[src/rtl/mmio_pkg.sv]
// Shared definitions for the data-bus interconnect: MMIO register map,
// target select encoding and the byte-strobe merge helper.
package mmio_pkg;

  localparam int unsigned MMIO_SEL_BIT = 31;
  localparam int unsigned OFF_W        = 6;
  localparam int unsigned HEX_W        = 7;
  localparam int unsigned LED_W        = 10;
  localparam int unsigned SW_W         = 10;
  localparam int unsigned KEY_W        = 4;

  // Word offsets, i.e. d_address[7:2] (byte offset / 4)
  localparam logic [OFF_W-1:0] OFF_LED    = 6'h00;
  localparam logic [OFF_W-1:0] OFF_HEX03  = 6'h01;
  localparam logic [OFF_W-1:0] OFF_HEX45  = 6'h02;
  localparam logic [OFF_W-1:0] OFF_SW     = 6'h03;
  localparam logic [OFF_W-1:0] OFF_KEY    = 6'h04;
  localparam logic [OFF_W-1:0] OFF_TCOUNT = 6'h05;
  localparam logic [OFF_W-1:0] OFF_TCMP   = 6'h06;
  localparam logic [OFF_W-1:0] OFF_TSTAT  = 6'h07;

  localparam logic [HEX_W-1:0] HEX_BLANK = 7'h7F;

  typedef enum logic {TGT_RAM = 1'b0, TGT_MMIO = 1'b1} tgt_t;

  // Replace the strobed bytes of cur with the matching bytes of wdata
  function automatic logic [31:0] merge_bytes(input logic [31:0] cur,
                                              input logic [31:0] wdata,
                                              input logic [3:0]  wstrb);
    logic [31:0] res;
    res = cur;
    for (int i = 0; i < 4; i++) begin
      if (wstrb[i]) res[8*i +: 8] = wdata[8*i +: 8];
    end
    return res;
  endfunction

endpackage

[src/rtl/mmio_timer.sv]
// Free-running compare timer: 32-bit counter, compare register and a sticky
// match flag with write-1-to-clear; all bus writes are byte-strobed.
module mmio_timer
  import mmio_pkg::*;
(
  input  logic        clock_50,
  input  logic        reset_n,
  input  logic [31:0] wdata,
  input  logic [3:0]  wstrb,
  input  logic        cnt_we,
  input  logic        cmp_we,
  input  logic        stat_we,
  output logic [31:0] tcount,
  output logic [31:0] tcmp,
  output logic        match
);

  // A counter write replaces the increment; unstrobed bytes hold, not count
  always_ff @(posedge clock_50 or negedge reset_n) begin
    if (!reset_n) begin
      tcount <= '0;
      tcmp   <= '1;
      match  <= 1'b0;
    end else begin
      tcount <= cnt_we ? merge_bytes(tcount, wdata, wstrb) : tcount + 32'd1;
      if (cmp_we) tcmp <= merge_bytes(tcmp, wdata, wstrb);
      if (tcount == tcmp)                        match <= 1'b1;
      else if (stat_we && wstrb[0] && wdata[0])  match <= 1'b0;
    end
  end

endmodule

[src/rtl/dbus_mmio.sv]
// Data-bus interconnect: decodes core data accesses to RAM or the MMIO
// register file (LEDs, HEX digits, switches, keys, timer) and muxes responses.
module dbus_mmio
  import mmio_pkg::*;
#(
  parameter int unsigned RAM_ADDR_WIDTH = 10
)
(
  input  logic               clock_50,
  input  logic               reset_n,
  input  logic [31:0]        d_address,
  input  logic [31:0]        d_data_write,
  input  logic               d_write_enable,
  input  logic [3:0]         d_data_wstrb,
  output logic [31:0]        d_data_read,
  output logic               d_data_valid,
  output logic [31:0]        ram_addr,
  output logic [31:0]        ram_wdata,
  output logic               ram_we,
  output logic [3:0]         ram_wstrb,
  input  logic [31:0]        ram_rdata,
  input  logic               ram_rdata_valid,
  input  logic [SW_W-1:0]    sw,
  input  logic [KEY_W-1:0]   key,
  output logic [LED_W-1:0]   ledr,
  output logic [HEX_W-1:0]   hex0,
  output logic [HEX_W-1:0]   hex1,
  output logic [HEX_W-1:0]   hex2,
  output logic [HEX_W-1:0]   hex3,
  output logic [HEX_W-1:0]   hex4,
  output logic [HEX_W-1:0]   hex5
);

  tgt_t             tgt_c;
  tgt_t             tgt_q;
  logic [OFF_W-1:0] off_c;
  logic             mmio_wr_c;
  logic [31:0]      mmio_rdata_c;
  logic [31:0]      mmio_rdata_q;
  logic             resp_live_q;

  logic [SW_W-1:0]  sw_meta, sw_sync;
  logic [KEY_W-1:0] key_meta, key_sync;
  logic [HEX_W-1:0] hex_q [6];

  logic [31:0]      t_count, t_cmp;
  logic             t_match;

  // Decode
  assign tgt_c     = d_address[MMIO_SEL_BIT] ? TGT_MMIO : TGT_RAM;
  assign off_c     = d_address[7:2];
  assign mmio_wr_c = d_write_enable & (tgt_c == TGT_MMIO) & (|d_data_wstrb);

  // RAM pass-through; accesses past the RAM size alias, there is no fault path
  assign ram_addr  = d_address;
  assign ram_wdata = d_data_write;
  assign ram_wstrb = d_data_wstrb;
  assign ram_we    = d_write_enable & (tgt_c == TGT_RAM) & (|d_data_wstrb);

  logic unused_ram_oob;
  assign unused_ram_oob = ({1'b0, d_address[30:0]} >= (32'd4 << RAM_ADDR_WIDTH));

  // Two-flop synchronisers; keys are stored inverted so 1 means pressed
  always_ff @(posedge clock_50 or negedge reset_n) begin
    if (!reset_n) begin
      sw_meta  <= '0;
      sw_sync  <= '0;
      key_meta <= '0;
      key_sync <= '0;
    end else begin
      sw_meta  <= sw;
      sw_sync  <= sw_meta;
      key_meta <= ~key;
      key_sync <= key_meta;
    end
  end

  // LED and HEX registers
  always_ff @(posedge clock_50 or negedge reset_n) begin
    if (!reset_n) begin
      ledr <= '0;
      for (int i = 0; i < 6; i++) hex_q[i] <= HEX_BLANK;
    end else if (mmio_wr_c) begin
      case (off_c)
        OFF_LED: begin
          if (d_data_wstrb[0]) ledr[7:0] <= d_data_write[7:0];
          if (d_data_wstrb[1]) ledr[9:8] <= d_data_write[9:8];
        end
        OFF_HEX03: begin
          for (int i = 0; i < 4; i++)
            if (d_data_wstrb[i]) hex_q[i] <= d_data_write[8*i +: HEX_W];
        end
        OFF_HEX45: begin
          for (int i = 0; i < 2; i++)
            if (d_data_wstrb[i]) hex_q[4+i] <= d_data_write[8*i +: HEX_W];
        end
        default: ;
      endcase
    end
  end

  assign hex0 = hex_q[0];
  assign hex1 = hex_q[1];
  assign hex2 = hex_q[2];
  assign hex3 = hex_q[3];
  assign hex4 = hex_q[4];
  assign hex5 = hex_q[5];

  mmio_timer u_timer (
    .clock_50 (clock_50),
    .reset_n  (reset_n),
    .wdata    (d_data_write),
    .wstrb    (d_data_wstrb),
    .cnt_we   (mmio_wr_c && (off_c == OFF_TCOUNT)),
    .cmp_we   (mmio_wr_c && (off_c == OFF_TCMP)),
    .stat_we  (mmio_wr_c && (off_c == OFF_TSTAT)),
    .tcount   (t_count),
    .tcmp     (t_cmp),
    .match    (t_match)
  );

  // MMIO read mux; unmapped offsets and reserved bits read 0
  always_comb begin
    mmio_rdata_c = '0;
    case (off_c)
      OFF_LED:    mmio_rdata_c = {22'd0, ledr};
      OFF_HEX03:  mmio_rdata_c = {1'b0, hex_q[3], 1'b0, hex_q[2], 1'b0, hex_q[1], 1'b0, hex_q[0]};
      OFF_HEX45:  mmio_rdata_c = {17'd0, hex_q[5], 1'b0, hex_q[4]};
      OFF_SW:     mmio_rdata_c = {22'd0, sw_sync};
      OFF_KEY:    mmio_rdata_c = {28'd0, key_sync};
      OFF_TCOUNT: mmio_rdata_c = t_count;
      OFF_TCMP:   mmio_rdata_c = t_cmp;
      OFF_TSTAT:  mmio_rdata_c = {31'd0, t_match};
      default:    mmio_rdata_c = '0;
    endcase
  end

  // Every cycle is an access; register its target and MMIO data for the response
  always_ff @(posedge clock_50 or negedge reset_n) begin
    if (!reset_n) begin
      resp_live_q  <= 1'b0;
      tgt_q        <= TGT_RAM;
      mmio_rdata_q <= '0;
    end else begin
      resp_live_q  <= 1'b1;
      tgt_q        <= tgt_c;
      mmio_rdata_q <= mmio_rdata_c;
    end
  end

  // Response mux; RAM data and valid pass straight through
  always_comb begin
    d_data_read  = '0;
    d_data_valid = 1'b0;
    if (resp_live_q) begin
      if (tgt_q == TGT_MMIO) begin
        d_data_read  = mmio_rdata_q;
        d_data_valid = 1'b1;
      end else begin
        d_data_read  = ram_rdata;
        d_data_valid = ram_rdata_valid;
      end
    end
  end

endmodule
[config.mk]
export PLATFORM = asap7
export DESIGN_NAME = dbus_mmio
export DESIGN_NICKNAME = d
export VERILOG_FILES = /design/src/rtl/mmio_pkg.sv /design/src/rtl/mmio_timer.sv /design/src/rtl/dbus_mmio.sv
export SDC_FILE = /design/constraint.sdc
export NUM_CORES = 1
export LEC_CHECK = 0
export ABC_AREA = 1
export BUFFER_PORTS_ARGS = -buffer_cell BUFx2_ASAP7_75t_R
export CORE_MARGIN = 1.5
export CORE_UTILIZATION = 52
export CORNER = BC
export CTS_BUF_LIST = BUFx8_ASAP7_75t_R
export DETAILED_ROUTE_END_ITERATION = 8
export GPL_TIMING_DRIVEN = 1
export PLACE_DENSITY = 0.8
export RECOVER_POWER = 50
export REMOVE_ABC_BUFFERS = 1
export SETUP_SLACK_MARGIN = 2.0
export SLEW_MARGIN = 20
export SYNTH_ARGS = -nofsm -noshare
export SYNTH_HDL_FRONTEND = slang
export SYNTH_HIERARCHICAL = 1
export SYNTH_MINIMUM_KEEP_SIZE = 0
export SYNTH_SLANG_ARGS = --single-unit
[constraint.sdc]
# times in ps, capacitances in fF
create_clock -name clock_50 -period 304 [get_ports clock_50]
set_input_delay 60.8 -clock clock_50 [delete_from_list [all_inputs] [get_ports clock_50]]
set_output_delay 60.8 -clock clock_50 [all_outputs]
set_load 2 [all_outputs]
[asap7_excerpts/config.mk]
# Some lines of asap7/config.mk
# A value set with ?= is a default, which the design's own settings replace.
export DONT_USE_CELLS          = *x1p*_ASAP7* *xp*_ASAP7*
export DONT_USE_CELLS          += SDF* ICG*
export IO_PLACER_H             ?= M4
export IO_PLACER_V             ?= M5
export MIN_ROUTING_LAYER       ?= M2
export MIN_CLK_ROUTING_LAYER   ?= M4
export MAX_ROUTING_LAYER       ?= M7
[asap7_excerpts/tech.lef]
# Some lines of asap7/lef/asap7_tech_1x_201209.lef
LAYER M2
  TYPE ROUTING ;
  DIRECTION HORIZONTAL ;
  WIDTH 0.018 ;
  PITCH 0.045 0.036 ;
END M2
LAYER M3
  TYPE ROUTING ;
  DIRECTION VERTICAL ;
  PITCH 0.036 ;
  WIDTH 0.018 ;
END M3
LAYER M4
  TYPE ROUTING ;
  DIRECTION HORIZONTAL ;
  PITCH 0.048 ;
  WIDTH 0.024 ;
END M4
LAYER M5
  TYPE ROUTING ;
  DIRECTION VERTICAL ;
  PITCH 0.048 ;
  WIDTH 0.024 ;
END M5
LAYER M6
  TYPE ROUTING ;
  DIRECTION HORIZONTAL ;
  PITCH 0.064 ;
  WIDTH 0.032 ;
END M6
LAYER M7
  TYPE ROUTING ;
  DIRECTION VERTICAL ;
  PITCH 0.064 ;
  WIDTH 0.032 ;
  TYPE ROUTING ;
  DIRECTION VERTICAL ;
END M7
# Some lines of asap7/lef/asap7sc7p5t_28_R_1x_220121a.lef
SITE asap7sc7p5t
  CLASS CORE ;
  SIZE 0.054 BY 0.270 ;
END asap7sc7p5t
[asap7_excerpts/setRC.tcl]
# Some lines of asap7/setRC.tcl
# kohm/um and fF/um, for estimates until the routed wires are extracted.
set_layer_rc -layer M2 -resistance 4.62311E-02 -capacitance 1.84542E-01
set_layer_rc -layer M3 -resistance 3.63251E-02 -capacitance 1.53955E-01
set_layer_rc -layer M4 -resistance 2.03083E-02 -capacitance 1.89434E-01
set_layer_rc -layer M5 -resistance 1.93005E-02 -capacitance 1.71593E-01
set_layer_rc -layer M6 -resistance 1.18619E-02 -capacitance 1.76146E-01
set_layer_rc -layer M7 -resistance 1.25311E-02 -capacitance 1.47030E-01
set_wire_rc -signal -resistance 3.23151E-02 -capacitance 1.73323E-01
set_wire_rc -clock -resistance 5.13971E-02 -capacitance 1.44549E-01
[asap7_excerpts/cells.lib]
/* Parts of the Liberty data used for synthesis and timing (excerpt, values as in the source).
   Cells: for some kinds of gate, the type with the most total area after synthesis (run 1). Some
   cells of the worst setup path after layout (run 1) are included. Some of that path's arcs have
   their delay table, in full. Of an arc's conditions, only those that set its delay on the path are
   kept. Further tables are examples, with their first few index points only. All files have the
   units and conditions of the first. Other cells, attributes and tables are omitted. */
/* asap7/lib/NLDM/asap7sc7p5t_INVBUF_RVT_FF_nldm_220122.lib.gz */
library (asap7sc7p5t_INVBUF_RVT_FF_nldm_211120) {
  delay_model : table_lookup;
  capacitive_load_unit (1,ff);
  leakage_power_unit : "1pW";
  time_unit : "1ps";
  voltage_unit : "1V";
  nom_temperature : 0;
  nom_voltage : 0.77;
  operating_conditions (PVT_0P77V_0C) {
    process : 1;
    temperature : 0;
    voltage : 0.77;
  }
  lu_table_template (delay_template_7x7_x1) {
    variable_1 : input_net_transition;
    variable_2 : total_output_net_capacitance;
  }
  cell (BUFx2_ASAP7_75t_R) {
    area : 0.0729;
    pin (Y) {
      direction : output;
      function : "A";
      timing () {
        related_pin : "A";
        timing_sense : positive_unate;
        timing_type : combinational;
        cell_fall (delay_template_7x7_x1) {
          index_1 ("5, 10, 20, 40, 80, 160, 320");
          index_2 ("1.44, 2.88, 5.76, 11.52, 23.04, 46.08, 92.16");
          values ( \
            "13.3951, 15.6055, 19.421, 26.363, 39.8217, 66.6058, 120.096", \
            "15.033, 17.2451, 21.0313, 27.9712, 41.4448, 68.2199, 121.71", \
            "18.1586, 20.3794, 24.1683, 31.066, 44.5322, 71.325, 124.821", \
            "22.9131, 25.2633, 29.1814, 36.1697, 49.6531, 76.4239, 129.922", \
            "29.5341, 32.0679, 36.0939, 43.2757, 56.7233, 83.4518, 136.725", \
            "38.7051, 41.5085, 45.8997, 53.2235, 66.7106, 93.3994, 146.873", \
            "51.8613, 55.0698, 59.9474, 67.7138, 81.4166, 108.192, 161.789" \
          );
        }
      }
    }
    pin (A) {
      direction : input;
      capacitance : 0.577042;
      rise_capacitance : 0.577042;
      fall_capacitance : 0.576706;
    }
  }
  cell (INVx1_ASAP7_75t_R) {
    area : 0.04374;
    leakage_power () {
      value : 32.6162;
    }
    pin (Y) {
      direction : output;
      function : "!A";
    }
    pin (A) {
      direction : input;
      capacitance : 0.683716;
      rise_capacitance : 0.683678;
      fall_capacitance : 0.683716;
    }
  }
}
/* asap7/lib/NLDM/asap7sc7p5t_OA_RVT_FF_nldm_211120.lib.gz */
library (asap7sc7p5t_OA_RVT_FF_nldm_211120) {
  lu_table_template (delay_template_7x7_x1) {
    variable_1 : input_net_transition;
    variable_2 : total_output_net_capacitance;
  }
  cell (OA211x2_ASAP7_75t_R) {
    area : 0.11664;
    pin (Y) {
      direction : output;
      function : "(A1 * B * C) + (A2 * B * C)";
      timing () {
        related_pin : "B";
        timing_sense : positive_unate;
        timing_type : combinational;
        when : "(A1 * A2 * C)";
        cell_fall (delay_template_7x7_x1) {
          index_1 ("5, 10, 20, 40, 80, 160, 320");
          index_2 ("1.44, 2.88, 5.76, 11.52, 23.04, 46.08, 92.16");
          values ( \
            "25.5709, 28.4498, 33.0229, 40.6906, 54.6497, 81.6411, 135.344", \
            "27.1545, 30.0301, 34.6137, 42.2793, 56.2518, 83.2508, 136.919", \
            "30.2822, 33.1619, 37.7473, 45.4664, 59.4371, 86.4662, 140.152", \
            "37.2423, 40.0897, 44.6696, 52.339, 66.1468, 93.1346, 146.809", \
            "48.6831, 51.7503, 56.5542, 64.3494, 78.3568, 105.297, 158.872", \
            "65.2794, 68.6959, 73.9071, 82.1731, 96.3258, 123.216, 176.919", \
            "90.0987, 93.9446, 99.7867, 108.586, 123.282, 150.49, 204.032" \
          );
        }
      }
    }
    pin (A1) {
      direction : input;
      capacitance : 0.541166;
      rise_capacitance : 0.536639;
      fall_capacitance : 0.541166;
    }
    pin (A2) {
      direction : input;
      capacitance : 0.570419;
      rise_capacitance : 0.570067;
      fall_capacitance : 0.570419;
    }
    pin (B) {
      direction : input;
      capacitance : 0.437017;
      rise_capacitance : 0.437017;
      fall_capacitance : 0.430291;
    }
    pin (C) {
      direction : input;
      capacitance : 0.447261;
      rise_capacitance : 0.447261;
      fall_capacitance : 0.439142;
    }
  }
}
/* asap7/lib/NLDM/asap7sc7p5t_SIMPLE_RVT_FF_nldm_211120.lib.gz */
library (asap7sc7p5t_SIMPLE_RVT_FF_nldm_250407) {
  power_lut_template (power_template_7x7) {
    variable_1 : input_transition_time;
    variable_2 : total_output_net_capacitance;
  }
  cell (NAND2x1_ASAP7_75t_R) {
    area : 0.08748;
    cell_leakage_power : 73.0228;
    leakage_power () {
      value : 73.0228;
    }
    pin (Y) {
      direction : output;
      function : "(!A) + (!B)";
    }
    pin (A) {
      direction : input;
      capacitance : 1.07898;
      rise_capacitance : 1.07898;
      fall_capacitance : 1.04531;
    }
    pin (B) {
      direction : input;
      capacitance : 1.08055;
      rise_capacitance : 1.07894;
      fall_capacitance : 1.08055;
    }
  }
  cell (NOR2x1_ASAP7_75t_R) {
    area : 0.08748;
    cell_leakage_power : 45.8729;
    leakage_power () {
      value : 45.8729;
    }
    pin (Y) {
      direction : output;
      function : "(!A * !B)";
      internal_power () {
        related_pin : "B";
        rise_power (power_template_7x7) {
          index_1 ("5, 10");
          index_2 ("0.72, 1.44");
          values ( \
            "0.582777, 0.596245", \
            "0.567803, 0.578972" \
          );
        }
      }
    }
    pin (A) {
      direction : input;
      capacitance : 1.08944;
      rise_capacitance : 1.05275;
      fall_capacitance : 1.08944;
    }
    pin (B) {
      direction : input;
      capacitance : 1.10419;
      rise_capacitance : 1.10419;
      fall_capacitance : 1.10223;
    }
  }
}
/* asap7/lib/NLDM/asap7sc7p5t_SEQ_RVT_FF_nldm_220123.lib */
library (asap7sc7p5t_SEQ_RVT_FF_nldm_220123) {
  lu_table_template (delay_template_7x7) {
    variable_1 : input_net_transition;
    variable_2 : total_output_net_capacitance;
  }
  power_lut_template (passive_power_template_7x1) {
    variable_1 : input_transition_time;
  }
  cell (DFFASRHQNx1_ASAP7_75t_R) {
    area : 0.37908;
    leakage_power () {
      value : 190.671;
    }
    pin (QN) {
      direction : output;
      function : "IQN";
      timing () {
        related_pin : "CLK";
        timing_sense : non_unate;
        timing_type : rising_edge;
        cell_fall (delay_template_7x7) {
          index_1 ("5, 10, 20, 40, 80, 160, 320");
          index_2 ("0.72, 1.44, 2.88, 5.76, 11.52, 23.04, 46.08");
          values ( \
            "36.5224, 40.4407, 46.7566, 56.3899, 71.9257, 99.6584, 153.253", \
            "38.0546, 41.9779, 48.2945, 57.9249, 73.4601, 101.169, 154.744", \
            "40.8568, 44.7739, 51.0991, 60.73, 76.2625, 103.966, 157.508", \
            "45.0069, 48.9207, 55.2367, 64.8754, 80.4174, 108.155, 161.747", \
            "50.5199, 54.4289, 60.7485, 70.3828, 85.9414, 113.695, 167.257", \
            "57.7569, 61.6462, 67.9493, 77.5765, 93.1119, 120.851, 174.49", \
            "66.8251, 70.6945, 76.9778, 86.5942, 102.135, 129.85, 183.41" \
          );
        }
      }
    }
    pin (CLK) {
      direction : input;
      capacitance : 0.503152;
      rise_capacitance : 0.503152;
      fall_capacitance : 0.502958;
      internal_power () {
        when : "(!D * !RESETN * !SETN * !QN)";
        rise_power (passive_power_template_7x1) {
          index_1 ("5, 10, 20");
          values ( \
            "0.3345, 0.32966, 0.324972" \
          );
        }
      }
    }
    pin (D) {
      direction : input;
      capacitance : 0.623429;
      rise_capacitance : 0.623429;
      fall_capacitance : 0.620511;
    }
    pin (RESETN) {
      direction : input;
      capacitance : 0.802909;
      rise_capacitance : 0.802909;
      fall_capacitance : 0.800303;
    }
    pin (SETN) {
      direction : input;
      capacitance : 1.16446;
      rise_capacitance : 1.16211;
      fall_capacitance : 1.16446;
    }
    ff (IQN,IQNN) {
      clear : "!SETN";
      clocked_on : "CLK";
      next_state : "!D";
      preset : "!RESETN";
    }
  }
}
=== Cells and area after synthesis (run 1), for the excerpt's cell types ===
{| class="wikitable"
|+ Cells by type
! cell !! count !! total area (um2)
|-
| DFFASRHQNx1 || 179 || 67.855
|-
| NOR2x1 || 184 || 16.096
|-
| NAND2x1 || 128 || 11.197
|-
| INVx1 || 211 || 9.229
|-
| BUFx2 || 118 || 8.602
|-
| OA211x2 || 32 || 3.732
|-
| types not in the excerpt (30) || 459 || 56.191
|-
| total || 1311 || 172.904
|}

=== Cell delays on the worst setup path of the routed design (run 1) ===
Extracted parasitics: loads include the wires, and delays are computed at the effective capacitance, not at the whole load.

* Path type: reg-to-output
* Launch clock arrival: 51.1 ps

{| class="wikitable"
|+ Arcs
! cell !! timing arc !! transitions !! input wire delay (ps) !! input slew (ps) !! output load (fF) !! arc delay (ps) !! arrival at the output (ps)
|-
| DFFASRHQNx1 || CLK->QN || rise->fall || 0.0 || 18.3 || 1.34 || 43.7 || 94.8
|-
| INVx2 || A->Y || fall->rise || 0.0 || 18.3 || 31.11 || 43.0 || 137.8
|-
| BUFx3 || A->Y || rise->rise || 10.0 || 106.9 || 5.72 || 30.8 || 178.6
|-
| NAND2x1 || B->Y || rise->fall || 0.4 || 16.9 || 0.54 || 6.6 || 185.5
|-
| OA211x2 || B->Y || fall->fall || 0.0 || 7.9 || 0.83 || 25.3 || 210.8
|-
| BUFx2 || A->Y || fall->fall || 0.1 || 9.6 || 2.19 || 15.9 || 226.9
|}

* Data arrival time: 227.1 ps
* Required time: 243.2 ps
* Path slack: 16.1 ps

==> reports/qor.txt, run 1 <==
fin nets = 1744
share of post-route cells with drive strength above 1 = 0.2611
Ys Warns = 33
core area = 329.2 um2
Bufs on Longest Clock Path = 2
ys async rst share = 1.000
Final Cycle Share = 0.9471
P per Cell Area = 10470 nW/um2
Post-route DRC = 0
Hold Crit Class = input port to register
Leak = 98.14 nW
All-Layer GR Usage = 0.1053
first-pass GRT wire length = 6.112 mm
Tightest Pin Transition = 188.4 ps
postcts setup bufs = 0
H-tree lvl count = 4
max-slew violation count = 0
vias per inst = 6.933
via count = 12.29k
Worst Skew = 4.236 ps
Tmin final = 287.9 ps
total power = 2.074 mW
Finish-stage setup viols = 0
largest net degree at the start of global routing = 48
Max-slew headroom = 0.4113
routed len/inst = 2.237 um
Final Hold Viols = 0
Horiz. Die Dim = 21.23 um
ANT nets after route = 0
Synth Flop Type = DFFASRHQNx1
placed inst area = 193.9 um2
cell class contributing the biggest share of worst-path delay = buffers and inverters
area of the mapped netlist = 172.9 um2
#FFs+latches synth = 179
status = complete, no violations
CTS tree = done
critical path cell sequence = INVx2, BUFx3, NAND2x1, OA211x2, BUFx2
port buffer count = 221
crit path kind = register to primary output
hpwl dp = 3.077 mm
fin util = 0.6015
fmax = 3473 MHz
Req. time, crit path = 243 ps
CP max FO = 24
Reg area = 67.86 um2
die area = 450.9 um2
vias in the first global route = 11.45k
Post-Route WL = 3.966 mm
Fin Setup TNS = 0 ps
Startpoint Class = register
Crit path largest cell delay = 44 ps
GPL Wtd Cong = 0.5910
Syn Inst Count = 1311
# clock sinks = 179
Area Overhead vs Synth = 14.52%
Post-CTS Hold Buffers = 0
Initial Util = 0.5252
WP buf/inv = 3
I/O pin count = 272
first drt pass iteration count = 4
Finished Cell Area = 198.0 um2
worst-case vdd ir drop = 4493 uV
root buffer cell = BUFx8
Multi-input gate area = 85.23 um2
Iter 0 DRT Violations = 247
unrepaired setup endpoints after global routing = no
CP max stage cell = DFFASRHQNx1
Clock Latency Late Sink = 51 ps
Overflow after GRT = 0
Hold Slack = 7.208 ps
clock slew at reported path FFs = 18 ps
Die H = 21.23 um
WP data arrival = 227 ps
Setup crit end kind = primary output
max_cap viols = 0
Site Rows = 67
Fill cells = 1764
CTS Buf Count = 17
Synth cell types = 36
Synth Area per Inst = 0.1319 um2
n_diodes = 0
sequential fraction of the synthesis area = 0.3924
post_cts resized = 0
cells in the final DEF, fill, tap and decap left out, drive strengths merged, types with 15 or more instances in the layout:
cell type and n:
NOR2 203, AO21 46, AND3 38, OAI21 70
AOI21 76, NAND2 141, INV 228, TIEHI 180
AOI22 16, NOR3 44, AND2 15, OA211 32
BUF 270, NAND3 20, XOR2 37, DFFASRHQN 179
routing by layer:
layer / vias up / wire length [um] / part of all wire / GRT usage
M7: - / 0 / 0 / 0
M6: 4 / 20 / 0.0050 / 0.004913
M5: 20 / 120 / 0.030 / 0.02170
M4: 159 / 476 / 0.12 / 0.03727
M3: 838 / 1946 / 0.49 / 0.2136
M2: 6774 / 1402 / 0.35 / 0.2383
M1: 4498 / - / - / -
registers in the layout, summed over array words and instances, names as in the netlist:
signal          cells
u_timer/tcmp       32
tgt_q               1
resp_live_q         1
mmio_rdata_q       32
hex3                7
hex1                7
key_meta            4
sw_sync            10
hex2                7
ledr               10
hex4                7
u_timer/tcount     32
u_timer/match       1
sw_meta            10
hex0                7
hex5                7
key_sync            4
worst register-to-register path: cells and delay by family, from the launching register on:
kind	cells	stage delay [ps]
and+or+nand+nor	5	105
DFF	1	66
AOI/OAI and AO/OA	2	20
final timing paths:
check | cells after the start | slack, ps | from | to
worst min register to register | 1 | 29 | key_meta[0] | key_sync[0]
worst min-delay path | 1 | 7 | sw[1] | sw_meta[1]
max in group asynchronous | 2 | 100 | reset_n | hex0[6]
worst max-delay path | 5 | 16 | tgt_q | d_data_read[7]
min in group asynchronous | 1 | 44 | reset_n | mmio_rdata_q[17]
worst max register to register | 7 | 99 | u_timer/tcount[16] | u_timer/tcount[25]
final cells by class:
cell class	count	share of cell area
sequential	179	0.3427
tie	180	0.03976
clock buffer	17	0.01502
inverter	214	0.04771
multi-input combinational	781	0.4305
timing repair buffer	253	0.09705
clock inverter	15	0.007584
tap	134	0.01973
cells in the mapped netlist, types with 4 or more instances:
cell	number	area share
AND2x2	15	0.0076
AND3x1	38	0.019
AND4x1	6	0.0035
AO21x1	44	0.022
AO221x1	4	0.0034
AO22x1	4	0.0030
AOI21x1	76	0.051
AOI22x1	16	0.013
BUFx2	118	0.050
BUFx3	12	0.0061
DFFASRHQNx1	179	0.39
INVx1	211	0.053
NAND2x1	128	0.065
NAND2x2	13	0.011
NAND3x1	20	0.019
NOR2x1	184	0.093
NOR2x2	19	0.016
NOR3x1	44	0.041
OA211x2	32	0.022
OA21x2	4	0.0024
OA22x2	6	0.0051
OAI21x1	70	0.047
OAI22x1	4	0.0034
OR2x2	10	0.0051
XOR2x2	37	0.034
metrics by stage:
step,setup slack [ps],std cells
floorplan,-330.6,1354
CTS,14.57,1773
finish,16.09,1773
global route,5.478,1773
detailed placement,22.82,1741
global placement,26.90,1741
power breakdown:
| group | leakage (nW) | total [mW] | internal (mW) | switching, mW |
|---|---|---|---|---|
| logic | 74.7 | 0.597 | 0.265 | 0.332 |
| clock network | 3.55 | 0.637 | 0.283 | 0.354 |
| registers | 19.9 | 0.841 | 0.737 | 0.104 |
cell families after synthesis:
kind of cell	Yosys count	share of synthesized area
buffers and inverters	349	0.1141
AO/OA/AOI/OAI	265	0.1779
XOR/XNOR	37	0.03432
AND/OR/NAND/NOR	479	0.2807
flip-flops	179	0.3924
other	2	0.0005059
Power figures use the tool's default switching activity.
==> run 2: changes to the inputs <==
- REMOVE_ABC_BUFFERS: 1 -> default
==> reports/qor.txt, run 2 (same netlist as run 1, synthesis figures left out) <==
Horiz. Die Dim = 21.23 um (unchanged)
Setup crit end kind = primary output
Bufs on Longest Clock Path = 2 (unchanged)
vias per inst = 6.902 (-0.45%)
fin nets = 1743 (-0.057%)
Clock Latency Late Sink = 53 ps (+3 ps)
postcts setup bufs = 0 (unchanged)
Tightest Pin Transition = 179.9 ps (-8.500 ps)
crit path kind = register to primary output
Startpoint Class = register
CTS tree = done
WHS Path Cells = 1 (unchanged)
worst reg2reg path startpoint = u_timer/tcount[16]
grt M4 use = 0.03071 (-0.006568)
unrepaired setup endpoints after global routing = no
Worst Skew = 6.562 ps (+2.326 ps)
Post-CTS Hold Buffers = 0 (unchanged)
H-tree lvl count = 4 (unchanged)
hold endpoint = sw_meta[6]
Max-slew headroom = 0.4379 (+0.02656)
R2R setup slack = 98 ps (about the same)
commonest non-fill, non-tap cell in the layout = BUFx2
Iter 0 DRT Violations = 152 (-38%)
Overflow after GRT = 0 (unchanged)
placed cells = 1740 (-0.057%)
Fin Setup TNS = 0 ps (unchanged)
Hold Crit Class = input port to register
hold_sp = sw[6]
All-Layer GR Usage = 0.1064 (+0.001121)
# clock sinks = 179 (unchanged)
first drt pass iteration count = 4 (unchanged)
Initial Util = 0.5252 (unchanged)
Non-Filler Instances = 1772 (-0.056%)
max_cap viols = 0 (unchanged)
Post-route DRC = 0 (unchanged)
via count = 12.23k (-0.50%)
CP max FO = 33 (+38%)
GPL Wtd Cong = 0.5916 (+0.10%)
Site Rows = 67 (unchanged)
I/O pin count = 272 (unchanged)
clock slew at reported path FFs = 19 ps (about the same)
hpwl dp = 3.172 mm (+3.1%)
Die H = 21.23 um (unchanged)
Final Cycle Share = 0.9521 (+0.005021)
Fill cells = 1696 (-3.9%)
fmax = 3455 MHz (-0.53%)
max-slew violation count = 0 (unchanged)
Leak = 98.81 nW (+0.69%)
port buffer count = 221 (unchanged)
P per Cell Area = 10680 nW/um2 (+2.0%)
worst-case vdd ir drop = 4105 uV (-8.6%)
Req. time, crit path = 243 ps (about the same)
core area = 329.2 um2 (unchanged)
Largest regs = mmio_rdata_q x32, u_timer/tcmp x32, u_timer/tcount x32
largest net degree at the start of global routing = 46 (-4.2%)
Area Overhead vs Synth = 15.55%
status = complete, no violations
ANT nets after route = 0 (unchanged)
GR Layer Usage M2 = 0.2324 (-0.005904)
cells on worst reg2reg path = 7 (unchanged)
n_diodes = 0 (unchanged)
commonest non-fill, non-tap cells in the layout = 227 x BUFx2, 210 x INVx1, 184 x NOR2x1
vias in the first global route = 11.12k (-2.9%)
first-pass GRT wire length = 6.151 mm (+0.64%)
routed len/inst = 2.271 um (+1.5%)
WP data arrival = 229 ps (+2 ps)
Final Hold Viols = 0 (unchanged)
Hold Slack = 4.407 ps (-2.801 ps)
busiest grt layer = M2
die area = 450.9 um2 (unchanged)
root buffer cell = BUFx8
Post-Route WL = 4.024 mm (+1.5%)
Finish-stage setup viols = 0 (unchanged)
CTS Buf Count = 17 (unchanged)
M3 global-route usage = 0.2265 (+0.01295)
share of post-route cells with drive strength above 1 = 0.2613 (about the same)
post_cts resized = 0 (unchanged)
R2R Path End = u_timer/tcount[25]
Tmin final = 289.4 ps (+1.526 ps)
==> run 2: cell count changes in the layout (fill, tap and decap cells not counted) <==
cell          before  now
INVx2              5    4
CKINVDCx8          0    2
BUFx8             17   18
CKINVDCx5p33       1    3
CKINVDCx6p67       0    3
INVx3              3    1
INVx1            211  210
INVx5              7    3
BUFx2            228  227
==> run 2: layout make-up <==
cell class | count | area (um2) | share of cell area
clock buffers | 18 | 3.149 | 0.01576
clock inverters | 14 | 3.178 | 0.01591
inverters | 214 | 9.448 | 0.04729
multi-input cells | 781 | 85.23 | 0.4266
flip-flops and latches | 179 | 67.86 | 0.3396
well taps | 134 | 3.907 | 0.01956
tie cells | 180 | 7.873 | 0.03941
repair buffers | 252 | 19.14 | 0.09582
==> run 2: worst max path at each step <==
stage / startpoint / end / slack (ps) / cells after the start
final: resp_live_q / d_data_read[10] / 15 / 3
after global routing: resp_live_q / d_data_read[10] / 3 / 3
after CTS: resp_live_q / d_data_read[10] / 15 / 3
after detailed placement: d_data_wstrb[3] / u_timer/tcount[31] / 32 / 10
after global placement: d_data_wstrb[3] / u_timer/tcount[6] / 36 / 10
after floorplan: d_data_wstrb[2] / u_timer/tcount[3] / 5 / 11
==> run 2: stage by stage <==
| stage | util | setup slack [ps] | cell area, um2 | power [mW] |
|---|---|---|---|---|
| 6_report | 0.6069 | 14.56 | 199.8 | 2.135 |
| 5_1_grt | 0.6069 | 2.584 | 199.8 | 2.191 |
| 4_1_cts | 0.6076 | 15.00 | 200.0 | 2.135 |
| 3_5_place_dp | 0.5884 | 31.72 | 193.7 | 1.454 |
| 3_3_place_gp | 0.5884 | 35.75 | 193.7 | 1.448 |
| 2_1_floorplan | - | 5.408 | 180.7 | 1.328 |
==> run 2: worst max-delay path: stages, from the launching register on <==
cell	delay, ps
DFFASRHQNx1	40
INVx1	53
OA211x2	59
BUFx2	17
==> run 2: layer usage <==
| metal | routed length (um) | vias up |
|---|---|---|
| M7 | 0 | - |
| M6 | 0 | 0 |
| M5 | 152 | 0 |
| M4 | 440 | 188 |
| M3 | 2079 | 905 |
| M2 | 1352 | 6642 |
| M1 | - | 4496 |
==> run 2: power by group <==
| part | switching, mW | internal, mW | total, mW |
|---|---|---|---|
| combinational | 0.334 | 0.264 | 0.598 |
| sequential | 0.106 | 0.736 | 0.843 |
| clock | 0.385 | 0.309 | 0.694 |
| total | 0.825 | 1.31 | 2.13 |
==> run 3: changes to the inputs <==
==> constraint.sdc (replaced) <==
# times in ps, capacitances in fF
create_clock -name clock_50 -period 304 [get_ports clock_50]
set_input_delay 45.6 -clock clock_50 [delete_from_list [all_inputs] [get_ports clock_50]]
set_output_delay 45.6 -clock clock_50 [all_outputs]
set_load 2 [all_outputs]
==> reports/qor.txt, run 3 (same netlist as run 1, synthesis figures left out) <==
All-Layer GR Usage = 0.1076 (+0.001151)
ANT nets after route = 0 (unchanged)
commonest non-fill, non-tap cells in the layout = 243 x BUFx2, 210 x INVx1, 184 x NOR2x1
Non-Filler Instances = 1788 (+0.90%)
Largest regs = mmio_rdata_q x32, u_timer/tcmp x32, u_timer/tcount x32
Fin Setup TNS = 0 ps (unchanged)
routed len/inst = 2.254 um (-0.75%)
Tightest Pin Transition = 207.2 ps (+27.28 ps)
Post-route DRC = 0 (unchanged)
first drt pass iteration count = 4 (unchanged)
Critical path origin = resp_live_q
Crit path largest cell delay = 58 ps (about the same)
CP max FO = 33 (unchanged)
P per Cell Area = 10620 nW/um2 (-0.64%)
Area Overhead vs Synth = 15.86%
n_diodes = 0 (unchanged)
Iter 0 DRT Violations = 211 (+39%)
port buffer count = 221 (unchanged)
Leak = 98.71 nW (-0.11%)
Post-Route WL = 4.030 mm (+0.15%)
hpwl dp = 3.202 mm (+0.93%)
Comb power frac = 0.282 (+0.002)
sequential share of power = 0.396 (about the same)
Initial Util = 0.5252 (unchanged)
hold endpoint = sw_meta[9]
max-slew violation count = 0 (unchanged)
WHS Path Cells = 2 (+1)
Final Hold Viols = 0 (unchanged)
Clock power frac = 0.322 (-0.003)
Overflow after GRT = 0 (unchanged)
CP max stage cell = OA211x2
Die H = 21.23 um (unchanged)
cells on worst reg2reg path = 8 (+1)
R2R setup slack = 96 ps (-2 ps)
placed cells = 1741 (+0.057%)
vias in the first global route = 11.34k (+2.0%)
max_cap viols = 0 (unchanged)
Final Cycle Share = 0.8841 (-0.06802)
crit path kind = register to primary output
WP buf/inv = 2 (unchanged)
first-pass GRT wire length = 6.216 mm (+1.1%)
core area = 329.2 um2 (unchanged)
postcts setup bufs = 0 (unchanged)
fmax = 3721 MHz (+7.7%)
root buffer cell = BUFx8
fin nets = 1759 (+0.92%)
Req. time, crit path = 258 ps (+15 ps)
post_cts resized = 0 (unchanged)
WP data arrival = 223 ps (-5 ps)
Fill cells = 1741 (+2.7%)
Max-slew headroom = 0.3526 (-0.08526)
CTS tree = done
H-tree lvl count = 4 (unchanged)
Psw = 0.8273 mW (+0.30%)
worst reg2reg path startpoint = u_timer/tcount[13]
P_int = 1.299 mW (-0.80%)
Clock Latency Late Sink = 53 ps (about the same)
Setup crit end kind = primary output
cell class contributing the biggest share of worst-path delay = buffers and inverters
Worst Skew = 6.676 ps (+0.1141 ps)
commonest non-fill, non-tap cell in the layout = BUFx2
via count = 12.35k (+0.96%)
status = complete, no violations
I/O pin count = 272 (unchanged)
Tmin final = 268.8 ps (-20.68 ps)
Finish-stage setup viols = 0 (unchanged)
Hold Crit Class = input port to register
Horiz. Die Dim = 21.23 um (unchanged)
vias per inst = 6.906 (about the same)
worst-case vdd ir drop = 4213 uV (+2.6%)
R2R Path End = u_timer/tcount[31]
Bufs on Longest Clock Path = 2 (unchanged)
share of post-route cells with drive strength above 1 = 0.2684 (+0.007146)
CTS Buf Count = 17 (unchanged)
hold_sp = sw[9]
critical path cell sequence = INVx1, OA211x2, BUFx2
sw frac = 0.3890 (+0.002619)
# clock sinks = 179 (unchanged)
unrepaired setup endpoints after global routing = no
Site Rows = 67 (unchanged)
largest net degree at the start of global routing = 46 (unchanged)
clock slew at reported path FFs = 16 ps (-2 ps)
Startpoint Class = register
die area = 450.9 um2 (unchanged)
GPL Wtd Cong = 0.5909 (-0.12%)
[run 3: worst max path at each step]
stage | cells after the start | slack (ps) | end
final | 3 | 35 | d_data_read[11]
after detailed placement | 10 | 21 | u_timer/tcount[26]
after CTS | 3 | 32 | d_data_read[11]
after global routing | 3 | 22 | d_data_read[6]
after floorplan | 11 | 21 | u_timer/tcount[3]
after global placement | 10 | 28 | u_timer/tcount[28]
[run 3: repair_timing]
| action | CTS | global route |
|---|---|---|
| endpoints found under the hold margin | 14 | 1 |
| hold buffers | 14 | 1 |
| setup endpoints to repair | 0 | 0 |
[run 3: worst reg2reg max path: stages, from the launching register on]
cell and delay (ps):
DFFASRHQNx1 69, NOR2x2 22, NAND2x2 20, NOR2x2 14
NAND2x2 19, NOR2x2 14, NAND2x1 12, AOI21x1 9
OAI21x1 11
[run 3: area by class of cell]
cell class | count | area [um2] | share of cell area
clock inverters | 15 | 3.076 | 0.01536
tie cells | 180 | 7.873 | 0.03930
repair buffers | 268 | 19.96 | 0.09964
well taps | 134 | 3.907 | 0.01951
flip-flops and latches | 179 | 67.86 | 0.3387
inverters | 214 | 9.448 | 0.04716
clock buffers | 17 | 2.974 | 0.01485
multi-input cells | 781 | 85.23 | 0.4255
[run 3: through the flow]
step	hold WS (ps)	utilization	worst slack (ps)	power (mW)	instance area, um2
2_1_floorplan	19.81	-	20.61	1.328	180.7
3_3_place_gp	30.99	0.5876	27.92	1.447	193.4
3_5_place_dp	31.05	0.5876	20.63	1.453	193.4
4_1_cts	0.01696	0.6091	32.22	2.127	200.5
5_1_grt	0.4464	0.6085	21.81	2.186	200.3
6_report	3.490	0.6085	35.24	2.127	200.3
[run 3: power groups by stage]
| stage | sequential [mW] | clock [mW] | combinational (mW) |
|---|---|---|---|
| after floorplan | 0.824 | 0 | 0.503 |
| after global placement | 0.857 | 0 | 0.590 |
| after detailed placement | 0.858 | 0 | 0.595 |
| after CTS | 0.842 | 0.684 | 0.601 |
| after global routing | 0.848 | 0.709 | 0.630 |
| final | 0.843 | 0.684 | 0.600 |
[run 3: layer usage]
layer / GRT usage / vias up / wire (um)
M1: - / 4528 / -
M2: 0.2424 / 6733 / 1383
M3: 0.2253 / 904 / 2068
M4: 0.02815 / 183 / 436
M5: 0.02745 / 0 / 141
M6: 0 / 0 / 0
M7: 0 / - / 0
